## src/rtl/cache_pmem_arbiter_pkg.sv

```systemverilog
// rtl/cache_pmem_arbiter_pkg.sv - shared types and constants for the cache/pmem arbiter
package cache_pmem_arbiter_pkg;

    localparam int LINE_BITS        = 256;
    localparam int LINE_OFFSET_BITS = 5;

    typedef enum logic [1:0] {
        IDLE    = 2'd0,
        SERVE_I = 2'd1,
        SERVE_D = 2'd2,
        RECOVER = 2'd3
    } arb_state_t;

    typedef enum logic {
        OP_READ  = 1'b0,
        OP_WRITE = 1'b1
    } arb_op_t;

    // Clear the byte-within-line offset so memory only ever sees line addresses
    function automatic logic [31:0] line_align(input logic [31:0] addr);
        return {addr[31:LINE_OFFSET_BITS], {LINE_OFFSET_BITS{1'b0}}};
    endfunction

endpackage

```

## src/rtl/cache_pmem_arbiter.sv

```systemverilog
// rtl/cache_pmem_arbiter.sv - shares one line-wide memory port between I-cache and D-cache
module cache_pmem_arbiter
    import cache_pmem_arbiter_pkg::*;
#(
    parameter int STARVE_LIMIT = 4
) (
    input  logic                 clk,
    input  logic                 rst,

    input  logic [31:0]          i_pmem_address,
    input  logic                 i_pmem_read,
    output logic [LINE_BITS-1:0] i_pmem_rdata,
    output logic                 i_pmem_resp,

    input  logic [31:0]          d_pmem_address,
    input  logic                 d_pmem_read,
    input  logic                 d_pmem_write,
    input  logic [LINE_BITS-1:0] d_pmem_wdata,
    output logic [LINE_BITS-1:0] d_pmem_rdata,
    output logic                 d_pmem_resp,

    output logic [31:0]          mem_address,
    output logic                 mem_read,
    output logic                 mem_write,
    output logic [LINE_BITS-1:0] mem_wdata,
    input  logic [LINE_BITS-1:0] mem_rdata,
    input  logic                 mem_resp
);

    localparam logic [3:0] LIMIT   = 4'(STARVE_LIMIT);
    localparam logic [3:0] CNT_MAX = 4'd15;

    arb_state_t state;
    logic [3:0] starve_cnt;

    logic    i_req;
    logic    d_req;
    logic    grant_i;
    arb_op_t d_op;

    // Request decode and grant decision; starvation counter overrides D priority
    always_comb begin
        i_req   = i_pmem_read;
        d_req   = d_pmem_read | d_pmem_write;
        grant_i = i_req && (!d_req || (starve_cnt >= LIMIT));
        // A simultaneous read+write from the D-cache resolves to the write-back
        d_op    = d_pmem_write ? OP_WRITE : OP_READ;
    end

    // Responses are steered only to the owner of the outstanding transaction
    always_comb begin
        i_pmem_rdata = mem_rdata;
        d_pmem_rdata = mem_rdata;
        i_pmem_resp  = mem_resp && (state == SERVE_I);
        d_pmem_resp  = mem_resp && (state == SERVE_D);
    end

    // Arbitration FSM with registered memory-port outputs and starvation tracking
    always_ff @(posedge clk or posedge rst) begin
        if (rst) begin
            state       <= IDLE;
            starve_cnt  <= 4'd0;
            mem_address <= 32'd0;
            mem_read    <= 1'b0;
            mem_write   <= 1'b0;
            mem_wdata   <= '0;
        end else begin
            case (state)
                IDLE: begin
                    if (grant_i) begin
                        state       <= SERVE_I;
                        mem_address <= line_align(i_pmem_address);
                        mem_read    <= 1'b1;
                        mem_write   <= 1'b0;
                        starve_cnt  <= 4'd0;
                    end else if (d_req) begin
                        state       <= SERVE_D;
                        mem_address <= line_align(d_pmem_address);
                        mem_read    <= (d_op == OP_READ);
                        mem_write   <= (d_op == OP_WRITE);
                        mem_wdata   <= d_pmem_wdata;
                        if (i_req) begin
                            if (starve_cnt != CNT_MAX) begin
                                starve_cnt <= starve_cnt + 4'd1;
                            end
                        end else begin
                            starve_cnt <= 4'd0;
                        end
                    end else begin
                        starve_cnt <= 4'd0;
                    end
                end
                SERVE_I, SERVE_D: begin
                    // Hold the transaction regardless of what the requester does now
                    if (mem_resp) begin
                        state     <= RECOVER;
                        mem_read  <= 1'b0;
                        mem_write <= 1'b0;
                    end
                end
                RECOVER: begin
                    // Dead cycle lets the cache retire its miss before re-arbitration
                    state <= IDLE;
                end
                default: begin
                    state <= IDLE;
                end
            endcase
        end
    end

    // D-cache must never request a read and a write-back in the same cycle
    assert property (@(posedge clk) disable iff (rst) !(d_pmem_read && d_pmem_write));

    // Memory must only complete a transaction that is actually outstanding
    assert property (@(posedge clk) disable iff (rst)
                     mem_resp |-> (state == SERVE_I || state == SERVE_D));

endmodule
```

## config.mk

```make
export PLATFORM = asap7
export DESIGN_NAME = cache_pmem_arbiter
export DESIGN_NICKNAME = d
export VERILOG_FILES = /design/src/rtl/cache_pmem_arbiter_pkg.sv /design/src/rtl/cache_pmem_arbiter.sv
export SDC_FILE = /design/constraint.sdc
export NUM_CORES = 1
export LEC_CHECK = 0
export ABC_CLOCK_PERIOD_IN_PS = 4860
export CORE_AREA = 2 2 45.8 46
export CORNER = WC
export DETAILED_ROUTE_END_ITERATION = 8
export DIE_AREA = 0 0 47.8 48
export DONT_BUFFER_PORTS = 1
export GPL_ROUTABILITY_DRIVEN = 0
export SLEW_MARGIN = 40
export SYNTH_ARGS = -nofsm -noshare
export SYNTH_HDL_FRONTEND = slang
export SYNTH_SLANG_ARGS = --single-unit
export TNS_END_PERCENT = 5
```

## constraint.sdc

```tcl
# times in ps, capacitances in fF
create_clock -name clk -period 4860 [get_ports clk]
set_clock_uncertainty 20 [all_clocks]
set_input_delay 729 -clock clk [delete_from_list [all_inputs] [get_ports clk]]
set_output_delay 729 -clock clk [all_outputs]
set_load 10 [all_outputs]
```

-- Yosys cells after proc, flatten, opt, wreduce, memory -nomap -nowiden
Cells that the tools add are included.
- reductions and logical operators: 14
- $lt $le $gt $ge: 1
- mux-type cells: 18
- equality and inequality tests: 7
- bitwise logic cells: 3
- add/subtract/negate cells: 1
- operators by type and width (operator ; count):
    $mux W32 ; 2
    $mux W4 ; 4
    $mux W1 ; 6
    $mux W2 ; 3
    $pmux W2 S3 ; 1
    $reduce_and A2 Y1 ; 3
    $reduce_and A3 Y1 ; 2
    $add A4 B1 Y4 const B ; 1
    $eq A2 B2 Y1 const B ; 2
    $ge A4 B3 Y1 const B ; 1
    $ne A4 B2 Y1 const B ; 1
    $ne A4 B4 Y1 const B ; 1
    $pmux W1 S2 ; 2
    $reduce_bool A2 Y1 ; 2
    $logic_and A1 B1 Y1 ; 3
    $ne A3 B3 Y1 const B ; 1
    $eq A2 B1 Y1 const B ; 1
    $logic_not A2 Y1 ; 1
    $ne A2 B2 Y1 const B ; 1
    $not A1 Y1 ; 2
    $reduce_or A2 Y1 ; 1
    $logic_not A1 Y1 ; 1
    $logic_or A1 B1 Y1 ; 1
    $or A1 B1 Y1 ; 1
- logic and storage cells: 50
- bits in registers: 296
- bits of input ports: 582
- output and inout bits: 804

-- Logic depth before layout (Yosys ltp)
Gate-level depths: netlist (run 1).
- depth in word-level cells: 6
- depth in mapped cells: 7
- mapped depth without buffers: 4

-- Worst setup path after synthesis (run 1)
OpenSTA, ideal clock, no wires.
- path type: input to output
- from: input port mem_resp
- to: output port i_pmem_resp
- path slack: 3283.8 ps
- data arrival time: 827.2 ps
- data required time: 4111.0 ps
- stages on the path: 1
- path buffers: 0
- cells stage by stage: AND3x1
- cells in the longest elaborated chain, start to end: 1
- ends and longest elaborated chain (element ; RTL line ; source):
    start, declared ; cache_pmem_arbiter.sv:27 ; input logic mem_resp
    $logic_and A1 B1 Y1 ; cache_pmem_arbiter.sv:54 ; i_pmem_resp = mem_resp && (state == SERVE_I);
    end, declared ; cache_pmem_arbiter.sv:13 ; output logic i_pmem_resp,
No other way between the ends.

-- Final worst setup path (run 1)
Same ends and word-level chain as after synthesis.

==> results of run 1 <==
synthesized netlist by cell type, drive strengths merged:
cell,n,area (um2)
OA21,258,26.3
NAND2,288,25.4
OAI22,2,0.292
AOI22,27,3.94
INV,295,12.9
AO32,1,0.117
DFFASRHQN,290,110
OR3,3,0.262
AOI21,27,3.15
AO21,6,0.525
OR5,1,0.117
AND3,2,0.175
AO221,2,0.292
NOR2,1,0.0875
AND2,3,0.262
TIEHI,1,0.0437
BUF,587,46.7
TIELO,1,0.0437
OR2,1,0.0875
OAI21,1,0.117
metal layers:
layer  vias up  track usage [%]
M3        1394             5.72
M5         331             7.84
M2        7084             8.52
M1        4151                -
M6          26             2.72
M7           -                0
M4         923             10.2
sequential cells by signal, summed over array words and instances (netlist names):
signal       cells
mem_address     27
mem_read         1
mem_wdata      256
mem_write        1
starve_cnt       3
state            2
where the power goes:
group | total, mW | internal, mW | switching [mW]
registers | 0.123 | 0.0992 | 0.0228
clock network | 0.0649 | 0.0401 | 0.0245
logic | 0.212 | 0.0516 | 0.159
total | 0.400 | 0.191 | 0.207
path summary, 6_finish.rpt:
kind,startpoint,endpoint,slack (ps),cells after the start
worst min-delay path,mem_address[6]$_DFFE_PP0P_,mem_address[6]$_DFFE_PP0P_,65,1
worst max-delay path,mem_resp,i_pmem_resp,3276,1
worst max register to register,state[0]$_DFFE_PP0P_,mem_wdata[59]$_DFFE_PP0P_,4040,11
worst min register to register,mem_address[6]$_DFFE_PP0P_,mem_address[6]$_DFFE_PP0P_,65,1
max in group asynchronous,rst,mem_wdata[242]$_DFFE_PP0P_,3888,7
min in group asynchronous,rst,mem_wdata[98]$_DFFE_PP0P_,585,1
logic make-up (layout without fill, tap and decap cells):
logic type / Yosys count / count (layout) / synth area share, %
compound gates: 324 / 324 / 15.1
buf+inv: 882 / 384 / 25.8
flops: 290 / 290 / 47.6
other cells: 2 / 295 / 0.0379
simple gates: 299 / 299 / 11.4
through the flow:
step           std cells  total power [mW]  hold WS [ps]  utilization (%)  worst slack [ps]
6_report            1998             0.400          64.9             12.2              3276
5_1_grt             1998             0.416          67.6             12.2              3273
4_1_cts             1982             0.403          65.1             11.9              3269
3_5_place_dp        1942             0.337          63.5             11.3              3269
3_3_place_gp        1925             0.332          64.0             11.0              3228
2_1_floorplan       2090             0.335          60.0                -              2698
placed cells by master (no fill, tap or decap), types with 4 or more instances in the layout:
master,count
AO21x1,6
AOI21x1,27
AOI22x1,27
BUFx12,5
BUFx12f,7
BUFx16f,13
BUFx24,20
BUFx3,5
BUFx5,6
BUFx6f,10
BUFx8,4
DFFASRHQNx1,290
INVx1,205
INVx2,89
NAND2x1,285
OA21x2,258
TIEHIx1,290
TIELOx1,5
cell type report:
cell class	instances	area, um2	area share, %
tie	295	12.9	5.55
timing repair buffer	49	9.59	4.12
multi-input combinational	623	61.1	26.3
inverter	295	14.2	6.12
clock inverter	12	2.43	1.05
tap	406	11.8	5.09
clock buffer	28	10.6	4.56
sequential	290	110	47.2
==> results.cfg, run 1 <==
[run_status]
status = complete, no violations

[cts]
hold_buffers = 0
tritoncts = done
clkTransAtPathRegs_ps = 23
post_cts_resized = 0
cts_buffers = 22
root_buffer = BUFx16f
h-tree-depth = 1
cts_setup_buffers = 0
cts.sinks = 290
clk_latency_ps = 115
clock_path_buffers = 3

[layout]
fin_nets = 2158
design_area_um2 = 233
syn2layout_area_growth_pct = 0.853
drive_gt1_share_pct = 28.0
fillers = 7100
antennaDiodeCount = 0

[sta]
worst_slew_pin_slew_ps = 204
fin_crit_ps = 1584
setup-violations-final = 0
period_share_pct = 32.6
slew_headroom_pct = 36.2
fmax_mhz = 631
hold_viol = 0
final.setup.tns_ps = 0
rsz0062_at_grt = false
report.final.slew_viol_count = 0

[floorplan]
io_pins = 1386
start_util_pct = 12.1
dieWidth_um = 47.8
design.die.area_um2 = 2290
fp-row-count = 162
core_area_um2 = 1910
dieHeight_um = 48

[synth]
avgSynthCellArea_um2 = 0.128
synthesis.area_um2 = 231
synth-seq-area-share_pct = 47.6
syn_inst = 1797
synth_warnings = 1
ys_types = 25
ys_ff_latch = 290

[placement]
place_hpwl_um = 11400
port_buffers = 0
place_area_um2 = 215

[global_routing]
grt_pass1_vias = 12000
gr-usage-all-layers_pct = 6.37
gr-total-overflow = 0
grt_start_max_net_pins = 71
grt_pass1_wl_um = 15200

[power]
power_density_nw_per_um2 = 1720
ir_drop_mv = 0.331
power_leakage_nw = 2020

[setup_path]
start_kind = input pin
cp_num_buf_inv = 0
critical_path.max_stage_delay_ps = 104
critical_path.top_delay_family = simple AND/OR/NAND/NOR gates
critPathKind = in -> out
crit_chain = AND3x1
crit_slowest_cell = AND3x1
cp.arrival_ps = 835
endpoint_kind = output pin
worstPathRequired_ps = 4111
cp_max_fo = 3

[detailed_routing]
viasPerCell = 6.96
drtPass1Iterations = 4
drc = 0
top_layer_used = M7
wl_m3_um = 2770
drt_first_iter_violations = 360
drtAntennaViolNets = 0
wl_m4_um = 3770
wl_per_cell_um = 6.42
vias = 13900
wl_m2_um = 2980
routed_wl_um = 12800

[min_path]
min_path_type = reg -> reg

[flow_run]
drv_cap = 0
(Power assumes the default switching activity.)
==> run 2: changes to the inputs <==
- ABC_CLOCK_PERIOD_IN_PS: 4860 -> 1505
- clock period: 4860 -> 1505 ps (I/O delays scaled with it)
==> results.cfg, run 2 (synthesis results as in run 1) <==
[setup_path]
critical_path.top_delay_family = buffers and inverters
cp_max_fo = 26
crit_start = state[0]$_DFFE_PP0P_
endpoint_kind = flip-flop
start_kind = flip-flop
timing.rr.start = state[0]$_DFFE_PP0P_
critical_path.max_stage_delay_ps = 123
cp_num_buf_inv = 6
cp.arrival_ps = 755
critPathKind = reg -> reg
crit_slowest_cell = DFFASRHQNx1
worstPathRequired_ps = 1564
crit_chain = NAND2x2 -> AO221x2 -> BUFx6f -> BUFx5 -> BUFx12f -> BUFx4 -> BUFx12 -> BUFx16f -> NAND2x1 -> OA21x2

[floorplan]
io_pins = 1386
fp-row-count = 162
dieHeight_um = 48
design.die.area_um2 = 2290
start_util_pct = 12.1
core_area_um2 = 1910
dieWidth_um = 47.8

[cts]
clkTransAtPathRegs_ps = 22
cts.sinks = 290
h-tree-depth = 1
tritoncts = done
hold_buffers = 0
clk_latency_ps = 117
cts_setup_buffers = 0
clock_path_buffers = 3
post_cts_resized = 0
root_buffer = BUFx16f
cts_buffers = 21

[power]
p_seq_share_pct = 31.2
p_clk_share_pct = 15.3
p_int_uw = 604
p_comb_share_pct = 53.6
power_density_nw_per_um2 = 5490
ir_drop_mv = 1.12
p_sw_share_pct = 52.1
power_mw = 1.26
power_leakage_nw = 1970
p_sw_uw = 658

[layout]
layout_common_cells = 290 x DFFASRHQNx1, 290 x TIEHIx1, 285 x NAND2x1
multi_input_area_um2 = 61.1
fin_nets = 2153
antennaDiodeCount = 0
fillers = 7063
drive_gt1_share_pct = 27.6
syn2layout_area_growth_pct = -0.120
largest_reg_flops = 256
regArea_um2 = 110
max_flop_register = mem_wdata
largestRegisters = mem_wdata: 256 flops, mem_address: 27 flops, starve_cnt: 3 flops
design_area_um2 = 230

[placement]
port_buffers = 0
place_hpwl_um = 11400
place_area_um2 = 214

[detailed_routing]
drc = 0
viasPerCell = 6.94
vias = 13800
drtPass1Iterations = 3
wl_per_cell_um = 6.41
routed_wl_um = 12800
drt_first_iter_violations = 238
drtAntennaViolNets = 0

[run_status]
status = complete, no violations

[global_routing]
grtUsagem3_pct = 5.57
grt_pass1_wl_um = 15100
gr-usage-all-layers_pct = 6.33
grt_start_max_net_pins = 86
grt_pass1_vias = 11900
grt_most_used_layer = M4
grt_use_m4_pct = 10.4
use_m2_pct = 8.41
gr-total-overflow = 0

[flow_run]
drv_cap = 0

[sta]
slew_headroom_pct = 33.9
worst_slew_pin_slew_ps = 212
fin_crit_ps = 696
fmax_mhz = 1440
period_share_pct = 46.3
rsz0062_at_grt = false
report.final.slew_viol_count = 0
setup-violations-final = 0
whs_ps = 63.3
hold_viol = 0
final.setup.tns_ps = 0

[min_path]
holdCritStartpoint = mem_address[27]$_DFFE_PP0P_
min_path_type = reg -> reg
==> run 2: final timing paths <==
check | depth (start not counted) | slack, ps | endpoint
hold / removal | 1 | 63 | mem_address[27]$_DFFE_PP0P_
setup reg to reg | 10 | 809 | mem_wdata[44]$_DFFE_PP0P_
min in group asynchronous | 1 | 68 | mem_wdata[143]$_DFFE_PP0P_
max in group asynchronous | 5 | 1100 | mem_wdata[44]$_DFFE_PP0P_
setup / recovery | 10 | 809 | mem_wdata[44]$_DFFE_PP0P_
hold reg to reg | 1 | 63 | mem_address[27]$_DFFE_PP0P_
==> run 2: metal layers <==
metal	wire (um)	vias to the layer above	share of wire (%)
M1	-	4139	-
M2	2980	6977	23
M3	2660	1442	21
M4	3830	882	30
M5	2720	361	21
M6	571	14	4.5
M7	2	-	0.016
==> run 2: power groups by stage <==
stage | Clock (mW) | Combinational (mW) | Sequential (mW)
CTS | 0.198 | 0.683 | 0.394
detailed placement | 0 | 0.682 | 0.396
global placement | 0 | 0.674 | 0.391
finish | 0.193 | 0.677 | 0.394
floorplan | 0 | 0.692 | 0.381
global route | 0.205 | 0.712 | 0.400
==> run 2: cell type report <==
type,count,share of cell area (%)
Clock inverter,11,0.917
Clock buffer,26,4.19
Sequential cell,290,47.7
Inverter,295,6.19
Tap cell,406,5.14
Timing Repair Buffer,45,3.73
Multi-Input combinational cell,623,26.5
Tie cell,295,5.60
==> run 2: stage by stage <==
step,setup slack (ps),utilization [%],std cells
after global placement,685,11.0,1926
after floorplan,566,-,2090
after global routing,790,12.0,1991
final,809,12.0,1991
after detailed placement,790,11.2,1938
after CTS,838,11.8,1975
==> run 3: changes to the inputs <==
- ABC_CLOCK_PERIOD_IN_PS: 1505 -> 680
- clock period: 1505 -> 680 ps (I/O delays scaled with it)
==> results.cfg, run 3 (synthesis results as in run 1) <==
[run_status]
status = complete, no violations

[global_routing]
grt_start_max_net_pins = 65
grt_pass1_wl_um = 15800
grt_pass1_vias = 14100
gr-usage-all-layers_pct = 6.50
gr-total-overflow = 0

[detailed_routing]
drtPass1Iterations = 4
routed_wl_um = 13200
wl_per_cell_um = 5.16
drt_first_iter_violations = 280
drtAntennaViolNets = 0
vias = 16600
viasPerCell = 6.50
drc = 0

[power]
power_mw = 3.06
p_clk_share_pct = 14.8
power_density_nw_per_um2 = 11300
p_comb_share_pct = 56.6
power_leakage_nw = 2500
p_sw_mw = 1.54
p_int_mw = 1.52
ir_drop_mv = 2.35
p_sw_share_pct = 50.3
p_seq_share_pct = 28.6

[cts]
h-tree-depth = 1
cts_buffers = 22
root_buffer = BUFx16f
cts_setup_buffers = 0
tritoncts = done
hold_buffers = 398
cts.sinks = 290
clkTransAtPathRegs_ps = 22
post_cts_resized = 0
clk_latency_ps = 112
clock_path_buffers = 3

[setup_path]
worst-r2r-setup-slack_ps = 110
r2r_cells = 7
crit_chain = NAND2x2 -> AO221x2 -> BUFx6f -> BUFx5 -> NAND2x1 -> OA21x2 -> BUFx2
r2r-end = mem_wdata[151]$_DFFE_PP0P_
start_kind = flip-flop
critPathKind = reg -> reg
critical_path.max_stage_delay_ps = 124
worstPathRequired_ps = 742
cp_max_fo = 45
cp.arrival_ps = 633
timing.rr.start = state[0]$_DFFE_PP0P_
endpoint_kind = flip-flop
crit_slowest_cell = DFFASRHQNx1

[layout]
final_common_cell = BUFx2
max_flop_register = mem_wdata
largest_reg_flops = 256
antennaDiodeCount = 0
largestRegisters = mem_wdata: 256 flops, mem_address: 27 flops, starve_cnt: 3 flops
syn2layout_area_growth_pct = 17.7
stdcell_count = 2559
layout_common_cells = 571 x BUFx2, 290 x DFFASRHQNx1, 290 x TIEHIx1
drive_gt1_share_pct = 47.1
fin_nets = 2721

[min_path]
min_path_type = in -> reg
whs_path_depth = 2
holdCritStartpoint = d_pmem_wdata[178]
whs_endpoint = mem_wdata[178]$_DFFE_PP0P_

[sta]
fin_crit_ps = 570
slew_headroom_pct = 37.6
report.final.slew_viol_count = 0
final.setup.tns_ps = 0
worst_slew_pin_slew_ps = 200
setup-violations-final = 0
whs_ps = 7.35
hold_viol = 0
setup_ws_ps = 110
fmax_mhz = 1750
rsz0062_at_grt = false
period_share_pct = 83.9

[floorplan]
start_util_pct = 12.1
design.die.area_um2 = 2290
dieHeight_um = 48
core_area_um2 = 1910
io_pins = 1386
fp-row-count = 162
dieWidth_um = 47.8

[flow_run]
drv_cap = 0

[placement]
port_buffers = 0
place_hpwl_um = 11400
dpl_worst_slack_ps = 137
post-place-cells = 1944
-- run 3: cell count changes in the layout (fill, tap and decap cells not counted), moves of 2 or more --
| cell | previous run | this run |
|---|---|---|
| BUFx10 | 5 | 2 |
| INVx2 | 88 | 96 |
| BUFx24 | 18 | 20 |
| BUFx16f | 13 | 10 |
| INVx6 | 4 | 1 |
| BUFx6f | 6 | 14 |
| BUFx2 | 3 | 571 |
| BUFx12 | 5 | 1 |
| INVx1 | 206 | 198 |
| INVx5 | 0 | 2 |
-- run 3: routing by layer --
metal / track usage, % / vias up / wire length, um
M7: 0 / - / 3
M6: 2.60 / 26 / 562
M5: 6.05 / 361 / 1930
M4: 10.3 / 881 / 3700
M3: 7.03 / 1577 / 3580
M2: 9.14 / 8503 / 3410
M1: - / 5275 / -
-- run 3: metrics by stage --
step                instance area [um2]  util, %
global route                        272     14.2
finish                              272     14.2
detailed placement                  215     11.2
CTS                                 256     13.4
floorplan                           244        -
global placement                    211     11.0
-- run 3: how the worst max path moves through the flow --
stage                                   to  slack, ps  cells past startpoint                  from
4_1_cts         mem_wdata[143]$_DFFE_PP0P_        111                      6  state[0]$_DFFE_PP0P_
3_3_place_gp    mem_wdata[151]$_DFFE_PP0P_        145                      5  state[0]$_DFFE_PP0P_
6_report        mem_wdata[151]$_DFFE_PP0P_        110                      7  state[0]$_DFFE_PP0P_
5_1_grt          mem_wdata[87]$_DFFE_PP0P_         84                      7  state[0]$_DFFE_PP0P_
2_1_floorplan  mem_address[10]$_DFFE_PP0P_        105                      1                   rst
3_5_place_dp    mem_wdata[160]$_DFFE_PP0P_        137                      5  state[0]$_DFFE_PP0P_
-- run 3: cell type report --
type	count	area (um2)
clock buffers	28	10.5
fillers	7255	1640
flip-flops and latches	290	110
multi-input cells	623	61.1
clock inverters	10	2.01
well taps	406	11.8
tie cells	295	12.9
inverters	295	14.4
repair buffers	612	48.9
-- run 3: worst max-delay path, delay by kind of cell, from the launching register on --
| kind | cells | cell delay, ps |
|---|---|---|
| AOI/OAI and AO/OA | 2 | 125 |
| buffers and inverters | 3 | 165 |
| DFF | 1 | 124 |
| and+or+nand+nor | 2 | 78 |
-- run 3: power by group through the flow --
stage	Clock [mW]	Sequential, mW	Combinational (mW)
3_5_place_dp	0	0.880	1.52
2_1_floorplan	0	0.842	1.53
3_3_place_gp	0	0.866	1.51
4_1_cts	0.461	0.877	1.70
5_1_grt	0.475	0.890	1.83
6_report	0.452	0.877	1.74
